--- config.mk ---
export PLATFORM = asap7
export DESIGN_NAME = ov7670_stream_gen
export DESIGN_NICKNAME = d
export VERILOG_FILES = /design/src/rtl/ov7670_stream_gen.sv
export SDC_FILE = /design/constraint.sdc
export NUM_CORES = 1
export LEC_CHECK = 0
export BUFFER_PORTS_ARGS = -buffer_cell BUFx4_ASAP7_75t_R
export CAP_MARGIN = 40
export CORE_MARGIN = 1.5
export CORE_UTILIZATION = 55
export CORNER = TC
export CTS_BUF_LIST = BUFx8_ASAP7_75t_R BUFx16f_ASAP7_75t_R
export CTS_CLUSTER_DIAMETER = 5
export DETAILED_ROUTE_END_ITERATION = 8
export MAX_ROUTING_LAYER = M5
export PLACE_DENSITY = 0.77
export SYNTH_ARGS = -nofsm -noshare
export SYNTH_HDL_FRONTEND = slang
export SYNTH_SLANG_ARGS = --single-unit
--- constraint.sdc ---
# times in ps, capacitances in fF
create_clock -name pclk -period 1220 [get_ports pclk]
set_input_delay 122 -clock pclk [delete_from_list [all_inputs] [get_ports pclk]]
set_output_delay 122 -clock pclk [all_outputs]
set_load 1 [all_outputs]
--- src/rtl/ov7670_stream_gen.sv ---
// Frame-buffer reader that replays RGB444 pixels as an OV7670-style DVP byte stream
// (vsync/href/d, two bytes per pixel), used as a camera stand-in for capture-path tests.
module ov7670_stream_gen #(
  parameter int unsigned H_ACTIVE      = 320,
  parameter int unsigned V_ACTIVE      = 240,
  parameter int unsigned H_BLANK       = 144,
  parameter int unsigned VSYNC_LINES   = 3,
  parameter int unsigned V_BACK_LINES  = 17,
  parameter int unsigned V_FRONT_LINES = 10
) (
  input  logic        pclk,
  input  logic        rst_n,
  input  logic        en,
  output logic [16:0] rd_addr,
  output logic        rd_en,
  input  logic [11:0] rd_data,
  output logic        vsync,
  output logic        href,
  output logic [7:0]  d,
  output logic        busy,
  output logic        frame_done
);

  localparam int unsigned Line     = 2 * H_ACTIVE + H_BLANK;
  localparam int unsigned MaxA     = (V_ACTIVE > VSYNC_LINES) ? V_ACTIVE : VSYNC_LINES;
  localparam int unsigned MaxB     = (V_BACK_LINES > V_FRONT_LINES) ? V_BACK_LINES : V_FRONT_LINES;
  localparam int unsigned MaxLines = (MaxA > MaxB) ? MaxA : MaxB;
  localparam int unsigned CW       = $clog2(Line + 1);
  localparam int unsigned LW       = $clog2(MaxLines + 1);

  localparam logic [CW-1:0] CycLast      = CW'(Line - 1);
  localparam logic [CW-1:0] CycPrefetch  = CW'(Line - 2);
  localparam logic [CW-1:0] CycHrefEnd   = CW'(2 * H_ACTIVE);
  localparam logic [CW-1:0] CycFetchEnd  = CW'(2 * H_ACTIVE - 2);
  localparam logic [LW-1:0] VsyncLast    = LW'(VSYNC_LINES - 1);
  localparam logic [LW-1:0] VbackLast    = LW'(V_BACK_LINES - 1);
  localparam logic [LW-1:0] ActiveLast   = LW'(V_ACTIVE - 1);
  localparam logic [LW-1:0] VfrontLast   = LW'(V_FRONT_LINES - 1);

  localparam logic [2:0] StIdle   = 3'd0;
  localparam logic [2:0] StVsync  = 3'd1;
  localparam logic [2:0] StVback  = 3'd2;
  localparam logic [2:0] StActive = 3'd3;
  localparam logic [2:0] StVfront = 3'd4;

  logic [2:0]    state_q, state_d;
  logic [CW-1:0] cyc_q, cyc_d;
  logic [LW-1:0] line_q, line_d;
  logic [16:0]   addr_q;
  logic [7:0]    pix_q;
  logic          lat_q;
  logic          last_line, done_d, href_d, fetch_d, pre_line;
  logic [7:0]    d_d;

  always_comb begin
    state_d   = state_q;
    cyc_d     = cyc_q;
    line_d    = line_q;
    done_d    = 1'b0;
    last_line = 1'b0;
    case (state_q)
      StVsync:  last_line = (line_q == VsyncLast);
      StVback:  last_line = (line_q == VbackLast);
      StActive: last_line = (line_q == ActiveLast);
      StVfront: last_line = (line_q == VfrontLast);
      default:  last_line = 1'b0;
    endcase

    if (state_q == StIdle) begin
      if (en) state_d = StVsync;
    end else if (cyc_q == CycLast) begin
      cyc_d = '0;
      if (last_line) begin
        line_d = '0;
        case (state_q)
          StVsync:  state_d = StVback;
          StVback:  state_d = StActive;
          StActive: state_d = StVfront;
          StVfront: begin
            state_d = en ? StVsync : StIdle;
            done_d  = 1'b1;
          end
          default:  state_d = StIdle;
        endcase
      end else begin
        line_d = line_q + 1'b1;
      end
    end else begin
      cyc_d = cyc_q + 1'b1;
    end
  end

  // Outputs are decoded from the next position so the registers line up with it.
  always_comb begin
    href_d   = (state_d == StActive) && (cyc_d < CycHrefEnd);
    pre_line = ((state_d == StVback) && (line_d == VbackLast)) ||
               ((state_d == StActive) && (line_d != ActiveLast));
    // Pixel x is fetched two cycles ahead of its even byte; pixel 0 comes from the prior line.
    fetch_d  = ((state_d == StActive) && (cyc_d < CycFetchEnd) && !cyc_d[0]) ||
               ((cyc_d == CycPrefetch) && pre_line);
    if (!href_d) begin
      d_d = 8'h00;
    end else if (lat_q) begin
      d_d = {4'h0, rd_data[11:8]};
    end else begin
      d_d = pix_q;
    end
  end

  always_ff @(posedge pclk or negedge rst_n) begin
    if (!rst_n) begin
      state_q    <= StIdle;
      cyc_q      <= '0;
      line_q     <= '0;
      addr_q     <= '0;
      pix_q      <= '0;
      lat_q      <= 1'b0;
      rd_addr    <= '0;
      rd_en      <= 1'b0;
      vsync      <= 1'b0;
      href       <= 1'b0;
      d          <= 8'h00;
      busy       <= 1'b0;
      frame_done <= 1'b0;
    end else begin
      state_q    <= state_d;
      cyc_q      <= cyc_d;
      line_q     <= line_d;
      lat_q      <= rd_en;
      if (lat_q) pix_q <= rd_data[7:0];
      rd_en      <= fetch_d;
      if (fetch_d) begin
        rd_addr <= addr_q;
        addr_q  <= addr_q + 1'b1;
      end else if ((state_d == StVsync) || (state_d == StIdle)) begin
        addr_q  <= '0;
      end
      vsync      <= (state_d == StVsync);
      href       <= href_d;
      d          <= d_d;
      busy       <= (state_d != StIdle);
      frame_done <= done_d;
    end
  end

endmodule

--- asap7_excerpts/config.mk ---
# Some lines of asap7/config.mk
# The design's config.mk overrides what is set with ?=.
export DONT_USE_CELLS          = *x1p*_ASAP7* *xp*_ASAP7*
export DONT_USE_CELLS          += SDF* ICG*
export IO_PLACER_H             ?= M4
export IO_PLACER_V             ?= M5
export PLACE_DENSITY ?= 0.60
export MIN_ROUTING_LAYER       ?= M2
export MIN_CLK_ROUTING_LAYER   ?= M4
export MAX_ROUTING_LAYER       ?= M7
--- asap7_excerpts/tech.lef ---
# Some lines of asap7/lef/asap7_tech_1x_201209.lef
LAYER M2
  TYPE ROUTING ;
  DIRECTION HORIZONTAL ;
  WIDTH 0.018 ;
  PITCH 0.045 0.036 ;
END M2
LAYER M3
  TYPE ROUTING ;
  DIRECTION VERTICAL ;
  PITCH 0.036 ;
  WIDTH 0.018 ;
END M3
LAYER M4
  TYPE ROUTING ;
  DIRECTION HORIZONTAL ;
  PITCH 0.048 ;
  WIDTH 0.024 ;
END M4
LAYER M5
  TYPE ROUTING ;
  DIRECTION VERTICAL ;
  PITCH 0.048 ;
  WIDTH 0.024 ;
END M5
LAYER M6
  TYPE ROUTING ;
  DIRECTION HORIZONTAL ;
  PITCH 0.064 ;
  WIDTH 0.032 ;
END M6
LAYER M7
  TYPE ROUTING ;
  DIRECTION VERTICAL ;
  PITCH 0.064 ;
  WIDTH 0.032 ;
  TYPE ROUTING ;
  DIRECTION VERTICAL ;
END M7
# Some lines of asap7/lef/asap7sc7p5t_28_R_1x_220121a.lef
SITE asap7sc7p5t
  CLASS CORE ;
  SIZE 0.054 BY 0.270 ;
END asap7sc7p5t
--- asap7_excerpts/setRC.tcl ---
# Some lines of asap7/setRC.tcl
# kohm/um and fF/um, for estimates until the routed wires are extracted.
set_layer_rc -layer M2 -resistance 4.62311E-02 -capacitance 1.84542E-01
set_layer_rc -layer M3 -resistance 3.63251E-02 -capacitance 1.53955E-01
set_layer_rc -layer M4 -resistance 2.03083E-02 -capacitance 1.89434E-01
set_layer_rc -layer M5 -resistance 1.93005E-02 -capacitance 1.71593E-01
set_layer_rc -layer M6 -resistance 1.18619E-02 -capacitance 1.76146E-01
set_layer_rc -layer M7 -resistance 1.25311E-02 -capacitance 1.47030E-01
set_wire_rc -signal -resistance 3.23151E-02 -capacitance 1.73323E-01
set_wire_rc -clock -resistance 5.13971E-02 -capacitance 1.44549E-01
--- asap7_excerpts/cells.lib ---
/* Excerpt of the cell library that the flow read, with its values unchanged. It holds, for a
   selection of cell families, the type with the most instances after synthesis of the first run. It
   also covers part of the worst setup path after layout of the first run. Some of that path's arcs
   have their delay table, with only the index points near the path's slews and loads. Of an arc's
   conditions, only those that set its delay on the path are kept. Further tables are examples, with
   their first few index points only. All files have the units and conditions of the first. Other
   cells, attributes and tables are omitted. */
/* asap7/lib/NLDM/asap7sc7p5t_AO_RVT_TT_nldm_211120.lib.gz */
library (asap7sc7p5t_AO_RVT_TT_nldm_211120) {
  delay_model : table_lookup;
  capacitive_load_unit (1,ff);
  leakage_power_unit : "1pW";
  time_unit : "1ps";
  voltage_unit : "1V";
  nom_temperature : 25;
  nom_voltage : 0.7;
  operating_conditions (PVT_0P7V_25C) {
    process : 1;
    temperature : 25;
    voltage : 0.7;
  }
  lu_table_template (delay_template_7x7_x1) {
    variable_1 : input_net_transition;
    variable_2 : total_output_net_capacitance;
  }
  cell (AO31x2_ASAP7_75t_R) {
    area : 0.23328;
    pin (Y) {
      direction : output;
      function : "(A1 * A2 * A3) + (B)";
      timing () {
        related_pin : "B";
        timing_sense : positive_unate;
        timing_type : combinational;
        when : "(A1 * A2 * !A3)";
        cell_rise (delay_template_7x7_x1) {
          index_1 ("10, 20, 40");
          index_2 ("1.44, 2.88");
          values ( \
            "24.6817, 28.6435", \
            "27.9571, 31.9577", \
            "34.2765, 38.3376" \
          );
        }
      }
    }
    pin (A1) {
      direction : input;
      capacitance : 1.10756;
      rise_capacitance : 1.09548;
      fall_capacitance : 1.10756;
    }
    pin (A2) {
      direction : input;
      capacitance : 1.03094;
      rise_capacitance : 1.03094;
      fall_capacitance : 1.02899;
    }
    pin (A3) {
      direction : input;
      capacitance : 1.02065;
      rise_capacitance : 1.02065;
      fall_capacitance : 1.01781;
    }
    pin (B) {
      direction : input;
      capacitance : 0.911775;
      rise_capacitance : 0.911775;
      fall_capacitance : 0.910546;
    }
  }
}
/* asap7/lib/NLDM/asap7sc7p5t_INVBUF_RVT_TT_nldm_220122.lib.gz */
library (asap7sc7p5t_INVBUF_RVT_TT_nldm_211120) {
  lu_table_template (delay_template_7x7_x1) {
    variable_1 : input_net_transition;
    variable_2 : total_output_net_capacitance;
  }
  cell (INVx1_ASAP7_75t_R) {
    area : 0.04374;
    leakage_power () {
      value : 51.1588;
    }
    pin (Y) {
      direction : output;
      function : "!A";
    }
    pin (A) {
      direction : input;
      capacitance : 0.619928;
      rise_capacitance : 0.619928;
      fall_capacitance : 0.619647;
    }
  }
  cell (INVx3_ASAP7_75t_R) {
    area : 0.0729;
    pin (Y) {
      direction : output;
      function : "!A";
      timing () {
        related_pin : "A";
        timing_sense : negative_unate;
        timing_type : combinational;
        cell_rise (delay_template_7x7_x1) {
          index_1 ("10, 20, 40");
          index_2 ("2.88, 5.76, 11.52, 23.04");
          values ( \
            "9.49277, 13.3293, 20.9663, 36.239", \
            "12.6132, 17.0909, 24.6852, 39.9343", \
            "17.0825, 23.2044, 32.3012, 47.6313" \
          );
        }
      }
    }
    pin (A) {
      direction : input;
      capacitance : 1.76686;
      rise_capacitance : 1.76574;
      fall_capacitance : 1.76686;
    }
  }
}
/* asap7/lib/NLDM/asap7sc7p5t_SEQ_RVT_TT_nldm_220123.lib */
library (asap7sc7p5t_SEQ_RVT_TT_nldm_220123) {
  lu_table_template (delay_template_7x7) {
    variable_1 : input_net_transition;
    variable_2 : total_output_net_capacitance;
  }
  power_lut_template (passive_power_template_7x1) {
    variable_1 : input_transition_time;
  }
  cell (DFFASRHQNx1_ASAP7_75t_R) {
    area : 0.37908;
    leakage_power () {
      value : 288.555;
    }
    pin (QN) {
      direction : output;
      function : "IQN";
      timing () {
        related_pin : "CLK";
        timing_sense : non_unate;
        timing_type : rising_edge;
        cell_rise (delay_template_7x7) {
          index_1 ("5, 10, 20");
          index_2 ("2.88, 5.76, 11.52, 23.04");
          values ( \
            "65.0016, 79.1087, 103.387, 149.391", \
            "66.7304, 80.8384, 105.117, 151.12", \
            "70.0939, 84.197, 108.496, 154.343" \
          );
        }
      }
    }
    pin (CLK) {
      direction : input;
      capacitance : 0.462899;
      rise_capacitance : 0.462899;
      fall_capacitance : 0.461096;
      internal_power () {
        when : "(!D * !RESETN * !SETN * !QN)";
        rise_power (passive_power_template_7x1) {
          index_1 ("5, 10, 20");
          values ( \
            "0.267014, 0.264108, 0.259228" \
          );
        }
      }
    }
    pin (D) {
      direction : input;
      capacitance : 0.561679;
      rise_capacitance : 0.561679;
      fall_capacitance : 0.558755;
    }
    pin (RESETN) {
      direction : input;
      capacitance : 0.73979;
      rise_capacitance : 0.73979;
      fall_capacitance : 0.737324;
    }
    pin (SETN) {
      direction : input;
      capacitance : 1.07945;
      rise_capacitance : 1.07724;
      fall_capacitance : 1.07945;
    }
    ff (IQN,IQNN) {
      clear : "!SETN";
      clocked_on : "CLK";
      next_state : "!D";
      preset : "!RESETN";
    }
  }
}
/* asap7/lib/NLDM/asap7sc7p5t_SIMPLE_RVT_TT_nldm_211120.lib.gz */
library (asap7sc7p5t_SIMPLE_RVT_TT_nldm_211120) {
  lu_table_template (delay_template_7x7_x1) {
    variable_1 : input_net_transition;
    variable_2 : total_output_net_capacitance;
  }
  cell (AND3x1_ASAP7_75t_R) {
    area : 0.08748;
    pin (Y) {
      direction : output;
      function : "(A * B * C)";
      timing () {
        related_pin : "B";
        timing_sense : positive_unate;
        timing_type : combinational;
        cell_rise (delay_template_7x7_x1) {
          index_1 ("20, 40, 80, 160");
          index_2 ("0.72, 1.44, 2.88, 5.76, 11.52");
          values ( \
            "26.3619, 30.0796, 36.5231, 48.3377, 71.2109", \
            "30.2558, 34.1009, 40.6426, 52.5282, 75.4107", \
            "36.0929, 39.9638, 46.6283, 58.6928, 81.8073", \
            "44.0733, 48.1499, 54.9234, 67.0659, 90.2441" \
          );
        }
      }
    }
    pin (A) {
      direction : input;
      capacitance : 0.589755;
      rise_capacitance : 0.589102;
      fall_capacitance : 0.589755;
    }
    pin (B) {
      direction : input;
      capacitance : 0.553015;
      rise_capacitance : 0.553015;
      fall_capacitance : 0.541101;
    }
    pin (C) {
      direction : input;
      capacitance : 0.55229;
      rise_capacitance : 0.55229;
      fall_capacitance : 0.539277;
    }
  }
  cell (NAND2x2_ASAP7_75t_R) {
    area : 0.1458;
    pin (Y) {
      direction : output;
      function : "(!A) + (!B)";
      timing () {
        related_pin : "A";
        timing_sense : negative_unate;
        timing_type : combinational;
        cell_fall (delay_template_7x7_x1) {
          index_1 ("40, 80, 160, 320");
          index_2 ("5.76, 11.52");
          values ( \
            "21.4643, 30.6183", \
            "27.0578, 38.0637", \
            "34.2498, 48.8534", \
            "41.7867, 62.012" \
          );
        }
      }
    }
    pin (A) {
      direction : input;
      capacitance : 1.92205;
      rise_capacitance : 1.92205;
      fall_capacitance : 1.84754;
    }
    pin (B) {
      direction : input;
      capacitance : 2.03952;
      rise_capacitance : 2.03814;
      fall_capacitance : 2.03952;
    }
  }
  cell (OR3x1_ASAP7_75t_R) {
    area : 0.08748;
    leakage_power () {
      value : 98.7865;
    }
    pin (Y) {
      direction : output;
      function : "(A) + (B) + (C)";
    }
    pin (A) {
      direction : input;
      capacitance : 0.591509;
      rise_capacitance : 0.591509;
      fall_capacitance : 0.589412;
    }
    pin (B) {
      direction : input;
      capacitance : 0.553062;
      rise_capacitance : 0.541743;
      fall_capacitance : 0.553062;
    }
    pin (C) {
      direction : input;
      capacitance : 0.553348;
      rise_capacitance : 0.540973;
      fall_capacitance : 0.553348;
    }
  }
  cell (OR5x1_ASAP7_75t_R) {
    area : 0.11664;
    pin (Y) {
      direction : output;
      function : "(A) + (B) + (C) + (D) + (E)";
      timing () {
        related_pin : "A";
        timing_sense : positive_unate;
        timing_type : combinational;
        cell_fall (delay_template_7x7_x1) {
          index_1 ("80, 160");
          index_2 ("5.76, 11.52");
          values ( \
            "78.1715, 98.5103", \
            "91.5553, 112.456" \
          );
        }
      }
    }
    pin (A) {
      direction : input;
      capacitance : 0.516661;
      rise_capacitance : 0.516661;
      fall_capacitance : 0.515297;
    }
    pin (B) {
      direction : input;
      capacitance : 0.469667;
      rise_capacitance : 0.458156;
      fall_capacitance : 0.469667;
    }
    pin (C) {
      direction : input;
      capacitance : 0.468006;
      rise_capacitance : 0.456165;
      fall_capacitance : 0.468006;
    }
    pin (D) {
      direction : input;
      capacitance : 0.468636;
      rise_capacitance : 0.457041;
      fall_capacitance : 0.468636;
    }
    pin (E) {
      direction : input;
      capacitance : 0.505944;
      rise_capacitance : 0.493509;
      fall_capacitance : 0.505944;
    }
  }
}
==> Use of the excerpt's cells after synthesis of the first run <==
{ "synth_cell_usage": {"columns": ["cell_type", "count", "total_area_um2"], "rows": [
  ["DFFASRHQNx1", 77, 29.189],
  ["INVx1", 68, 2.974],
  ["OR3x1", 37, 3.237],
  ["AND3x1", 7, 0.612],
  ["OR5x1", 3, 0.350],
  ["AO31x2", 2, 0.467],
  ["NAND2x2", 2, 0.292],
  ["INVx3", 2, 0.146],
  ["other types (36)", 231, 24.917],
  ["all cells", 429, 62.184]
]} }

==> Worst setup path after layout of the first run, arc by arc <==
With extracted wires. A load is pins plus wire; the timer also models wire resistance, so a delay can differ from the table's value at that load.
{ "layout_path_start": {"path_kind": "flip-flop to flip-flop", "launch_clk_at_ps": 54.4} }
{ "layout_path_arcs": {"columns": ["cell_type", "pins", "edge_in_out", "wire_delay_in_ps", "input_slew_ps", "output_load_fF", "cell_delay_ps", "out_arrival_ps"], "rows": [
  ["DFFASRHQNx1", "CLK->QN", "rise->rise", 0.0, 18.2, 10.23, 102.0, 156.4],
  ["AND3x1", "B->Y", "rise->rise", 0.4, 105.2, 0.96, 39.9, 196.6],
  ["AO31x2", "B->Y", "rise->rise", 0.1, 16.5, 0.95, 25.4, 222.1],
  ["AOI211x1", "A2->Y", "rise->fall", 0.1, 11.2, 4.96, 41.1, 263.3],
  ["OR5x1", "A->Y", "fall->fall", 0.4, 80.4, 6.55, 80.8, 344.5],
  ["OAI21x1", "A1->Y", "fall->rise", 0.3, 58.4, 2.01, 29.9, 374.8],
  ["AO21x1", "B->Y", "rise->rise", 0.2, 35.4, 1.79, 26.2, 401.1],
  ["AND3x1", "B->Y", "rise->rise", 0.2, 20.7, 8.67, 58.7, 460.0],
  ["NAND2x2", "A->Y", "rise->fall", 2.9, 85.5, 8.80, 33.1, 496.0],
  ["AND2x4", "A->Y", "fall->fall", 1.0, 43.2, 13.36, 41.2, 538.2],
  ["INVx3", "A->Y", "fall->rise", 0.7, 30.7, 9.67, 25.4, 564.4],
  ["AO221x2", "A1->Y", "rise->rise", 1.6, 36.6, 0.67, 39.2, 605.2]
]} }
{ "layout_path_end": {"t_arrival_ps": 605.2, "required_time_ps": 1255.6, "setup_slack_ps": 650.3} }

==> flow_summary.ini, run 1 <==
[setup_path]
crit_top_cell = AND3x1
cp_max_fo = 16
cp_cell_sequence = AND3x1, AO31x2, AOI211x1, OR5x1, OAI21x1, AO21x1, AND3x1, NAND2x2, AND2x4, INVx3, AO221x2
r2r_setup_slack_ps = 650
crit_type = reg2reg
cpMaxStageDelayCell = DFFASRHQNx1
end_kind = flop
arrival_ps = 605
startpoint_type = flop
cp_data_required_time_ps = 1256
cp_slowest_stage_delay_ps = 102

[status]
outcome = completed

[cells_and_area]
drive_gt1_frac = 0.310
fin_nets = 559
areaGrowthSynthToFinish_pct = 16.8
n_antenna_cell = 0
nFillCells = 563
multiInputGateArea_um2 = 28.1
regArea_um2 = 29.2
design_area_um2 = 72.6
final_cell_mix = DFFASRHQNx1, TIEHIx1, INVx1
utilization = 0.669

[timing]
finalSetupViolCount = 0
clock.fmax_mhz = 1760
finalWorstSetupSlack_ps = 650
hold_violations = 0
rsz0062_at_grt = no
period_minus_slack_ps = 570
relSlewSlack = 0.386
fin_crit_sh = 0.467
drv_slew = 0
worst_pin_slew_ps = 196
setup_tns_ps = 0
finalClockSkew_ps = 3.92

[cts]
cts.sinks = 77
cts.path.max_buffers = 2
htree_num_levels = 3
cts_tree = built
cts_setup_buffers = 0
cts_root_buffer = BUFx8
hold_buffers = 0
cts_buffers = 9
clk_latency_ps = 54
cts_resized = 0
clkSlewWorstSetupHoldPaths_ps = 18

[die]
rows = 38
die_w_um = 13.6
core_area_um2 = 109
initial_core_util = 0.573
die_h_um = 13.6
dieArea_um2 = 186
ios = 45

[synth]
synth_cell_types = 44
syn_area_per_cell_um2 = 0.145
syn_area_um2 = 62.2
synth_ff_type = DFFASRHQNx1
yosysWarnings = 1
ys_seq_area_frac = 0.469
async_reset_ff_frac = 1.00
ys_seq_elements = 77
synthCells = 429

[detailed_routing]
avgViaCountPerCell = 6.82
drt_iter0_markers = 95
wl_per_cell_um = 1.80
ant_nets = 0
first_pass_iters = 3
wl_um = 1120
vias = 4256
drt_drc_violations_left = 0

[hold_path]
hold_class = reg2reg

[placed_design]
place_worst_setup_slack_ps = 655
globalplace.congestion = 0.651
io_buffers = 44
place_area_um2 = 70.6
detailed_place_hpwl_um = 809

[global_route]
grt_max_degree = 78
grt_pass1_vias = 3971
grt_pass1_wl_um = 1870
grt_use_total = 0.0995
overflow = 0

[power]
power.density_nw_per_um2 = 1910
ir_worst_vdd_mv = 1.06
p_leak_uw = 0.0603

[job]
max-cap-violations = 0
## routing by layer
| layer | vias to the layer above | GRT usage | routed length [µm] |
|---|---|---|---|
| M6 | 0 | - | 0 |
| M4 | 27 | 0.0208 | 111 |
| M3 | 255 | 0.152 | 550 |
| M5 | 0 | 0.0167 | 18 |
| M2 | 2374 | 0.183 | 441 |
| M7 | - | - | 0 |
| M1 | 1600 | - | - |
## synthesized netlist by cell type (3+ instances only)
library cell,number,area share
AND4x1,8,0.013
AO21x1,26,0.037
OAI21x1,7,0.013
AO221x1,3,0.0070
OR3x1,37,0.052
NOR3x1,3,0.0077
OR5x1,3,0.0056
BUFx3,5,0.0070
OR4x1,8,0.013
INVx1,68,0.048
OR2x2,12,0.017
AND5x1,3,0.0056
AO221x2,8,0.021
XNOR2x2,3,0.0077
OA211x2,12,0.023
NAND3x1,3,0.0077
BUFx2,6,0.0070
DFFASRHQNx1,77,0.47
AOI22x1,4,0.0094
AND3x1,7,0.0098
XOR2x2,8,0.021
AOI21x1,4,0.0075
OA21x2,27,0.044
NAND2x1,8,0.011
NOR2x1,28,0.039
AND2x2,26,0.037
## critical path: cells and delay by family, from the launching register on
kind / cells / cell delay (ps)
AOI/OAI and AO/OA: 5 / 162
and+or+nand+nor: 5 / 254
buffers and inverters: 1 / 25
DFF: 1 / 102
## cells by family after synthesis
logic type,synth area share
other,0.000703
buffers and inverters,0.0778
DFF,0.469
AOI/OAI and AO/OA,0.182
xor gates and xnor gates,0.0312
and+or+nand+nor,0.239
## sequential cells by signal, summed over array words and instances (netlist names)
name and flops:
frame_done 1, state_q 3, d 8, addr_q 17
vsync 1, rd_en 1, href 1, rd_addr 17
pix_q 8, line_q 8, lat_q 1, cyc_q 10
busy 1
## path summary, 6_finish.rpt
path                                      from                     end  depth (start not counted)
min in group asynchronous                rst_n    pix_q[3]$_DFFE_PN0P_                          1
hold reg to reg                rd_en$_DFF_PN0_         lat_q$_DFF_PN0_                          1
setup reg to reg           line_q[0]$_DFF_PN0_  addr_q[11]$_DFFE_PN0P_                         11
setup / recovery           line_q[0]$_DFF_PN0_  addr_q[11]$_DFFE_PN0P_                         11
max in group asynchronous                rst_n   addr_q[7]$_DFFE_PN0P_                          1
hold / removal                 rd_en$_DFF_PN0_         lat_q$_DFF_PN0_                          1
## where the power goes
part	switching [µW]	leakage [µW]	total [µW]	internal, µW
registers	5.90	0.0113	57.0	51.1
logic	14.1	0.0463	26.1	11.9
clock network	28.0	0.00269	55.2	27.3
total	48.0	0.0603	138	90.3
## metrics by stage
step | total power, µW | cells | hold slack (ps)
2_1_floorplan | 78.9 | 505 | 51.5
3_3_place_gp | 83.7 | 609 | 50.8
3_5_place_dp | 84.2 | 609 | 50.6
4_1_cts | 139 | 624 | 50.2
5_1_grt | 143 | 624 | 51.7
6_report | 138 | 624 | 50.0
## area by class of cell
type                    count  share of cell area
inverters                  71              0.0438
tie cells                  77              0.0464
repair buffers             44              0.0618
flip-flops and latches     77               0.402
multi-input cells         264               0.387
clock inverters             6             0.00663
well taps                  76              0.0305
clock buffers               9              0.0217
Note: power is estimated with default switching activity, not from simulation.
==> run 2, diff against run 1 <==
Settings changed: CORE_UTILIZATION 55 to 54, PLACE_DENSITY 0.77 to 0.79.
Clock period 1220 ps to 470 ps, I/O delays scaled along.
==> run 2 against run 1 <==
Effect of this change:
- maximum frequency rose by 23%
- critical path depth rose by 1
- core utilization rose by 1.6 points
- cell area rose by 6.2%
- hold slack got worse by 33 ps
- clock skew fell by 0.61 ps
- register-to-register slack got worse by 640 ps
- combinational power rose to 3.4 times the previous value
- cell count rose by 7.2%
- total power rose to 2.6 times the previous value
- global-route usage fell by 0.21 points
==> flow_summary.ini, run 2 (synthesis gave the netlist of run 1 again) <==
[global_route]
grt_max_degree = 78
grt_pass1_vias = 4022
grt_pass1_wl_um = 1880
grt_use_total = 0.0974
overflow = 0

[setup_path]
startpoint_type = flop
arrival_ps = 496
cp_data_required_time_ps = 504
end_kind = flop
crit_type = reg2reg
r2r_setup_slack_ps = 8
cp_max_fo = 17

[detailed_routing]
wl_um = 1170
first_pass_iters = 4
wl_per_cell_um = 1.74
drt_iter0_markers = 187
drt_drc_violations_left = 0
ant_nets = 0
avgViaCountPerCell = 6.67
vias = 4459

[cts]
clk_latency_ps = 53
cts_buffers = 9
clkSlewWorstSetupHoldPaths_ps = 15
cts.sinks = 77
htree_num_levels = 3
cts.path.max_buffers = 2
cts_root_buffer = BUFx8
cts_tree = built

[cells_and_area]
nFillCells = 583
final_cell_mix = DFFASRHQNx1, TIEHIx1, INVx1
design_area_um2 = 77.1
instances_no_fill = 669
areaGrowthSynthToFinish_pct = 24.0
n_antenna_cell = 0
drive_gt1_frac = 0.357
fin_nets = 602
largestRegisters = addr_q x17, rd_addr x17, cyc_q x10

[timing]
finalSetupViolCount = 0
finalClockSkew_ps = 3.31
relSlewSlack = 0.358
hold_violations = 0
fin_crit_sh = 0.984
drv_slew = 0
clock.fmax_mhz = 2160
worst_pin_slew_ps = 205
period_minus_slack_ps = 462
rsz0062_at_grt = yes

[placed_design]
globalplace.congestion = 0.580
detailed_place_hpwl_um = 862
place_area_um2 = 74.1
io_buffers = 44
dp_cells = 643

[die]
die_h_um = 13.7
ios = 45
core_area_um2 = 113
die_w_um = 13.7
dieArea_um2 = 189
initial_core_util = 0.552
rows = 39

[status]
outcome = completed

[hold_path]
hold_class = in2async

[job]
max-cap-violations = 0

[power]
ir_worst_vdd_mv = 2.94
p_leak_uw = 0.0702
power.density_nw_per_um2 = 4680
run 2: changes by cell type in the layout (fill, tap and decap cells not counted), sizes merged:
cell  previous run  this run
OA21            27        28
BUF             53        95
run 2: report_power, final:
group          internal [µW]  switching (µW)
sequential               133            8.07
clock                   67.8            63.9
combinational           41.6            46.5
total                    242             118
run 2: stage by stage:
step	hold slack [ps]	setup TNS [ps]	power, µW	setup WS [ps]	util
floorplan	25.8	-32.0	205	-5.78	-
global placement	52.5	0	229	3.99	0.658
detailed placement	51.2	-57.4	231	-6.79	0.658
CTS	19.7	0	363	4.37	0.680
global route	18.0	-3.55	375	-1.79	0.685
finish	17.4	0	361	7.68	0.685
run 2: layout make-up:
class,count,area [µm²],area share
multi-input cells,265,28.6,0.370
clock buffers,9,1.57,0.0204
inverters,71,3.19,0.0414
repair buffers,86,8.63,0.112
clock inverters,6,0.306,0.00397
flip-flops and latches,77,29.2,0.379
tie cells,77,3.37,0.0437
well taps,78,2.27,0.0295
run 2: repair_timing:
action / CTS / global route
gates cloned: 0 / 1
gates resized for setup: 0 / 3
setup endpoints to repair: 13 / 23
endpoints found under the hold margin: 0 / 0
pin swaps: 0 / 3
hold buffers: 0 / 0
setup buffers: 6 / 4
run 2: worst paths after layout:
kind / from / end / depth (start not counted)
max: line_q[0]$_DFF_PN0_ / addr_q[4]$_DFFE_PN0P_ / 12
min: rst_n / rd_addr[9]$_DFFE_PN0P_ / 1
max reg2reg: line_q[0]$_DFF_PN0_ / addr_q[4]$_DFFE_PN0P_ / 12
min reg2reg: rd_en$_DFF_PN0_ / lat_q$_DFF_PN0_ / 1
max in group asynchronous: rst_n / rd_addr[4]$_DFFE_PN0P_ / 1
min in group pclk: rd_data[4] / pix_q[4]$_DFFE_PN0P_ / 2
run 2: routing by layer:
layer | track usage | vias up | wire [µm]
M4 | 0.0165 | 48 | 85
M6 | - | 0 | 0
M5 | 0.0328 | 0 | 51
M3 | 0.155 | 249 | 606
M2 | 0.161 | 2473 | 424
M7 | - | - | 0
M1 | - | 1689 | -
run 2: worst max-delay path, stage by stage, from the launching register on:
cell and delay [ps]:
DFFASRHQNx1 66, BUFx3 30, BUFx6f 22, OR3x1 30
OR2x2 29, OR5x1 49, XOR2x2 38, NAND2x2 10
OR3x1 31, OA31x2 30, OAI21x1 23, AND3x4 44
AO221x2 37
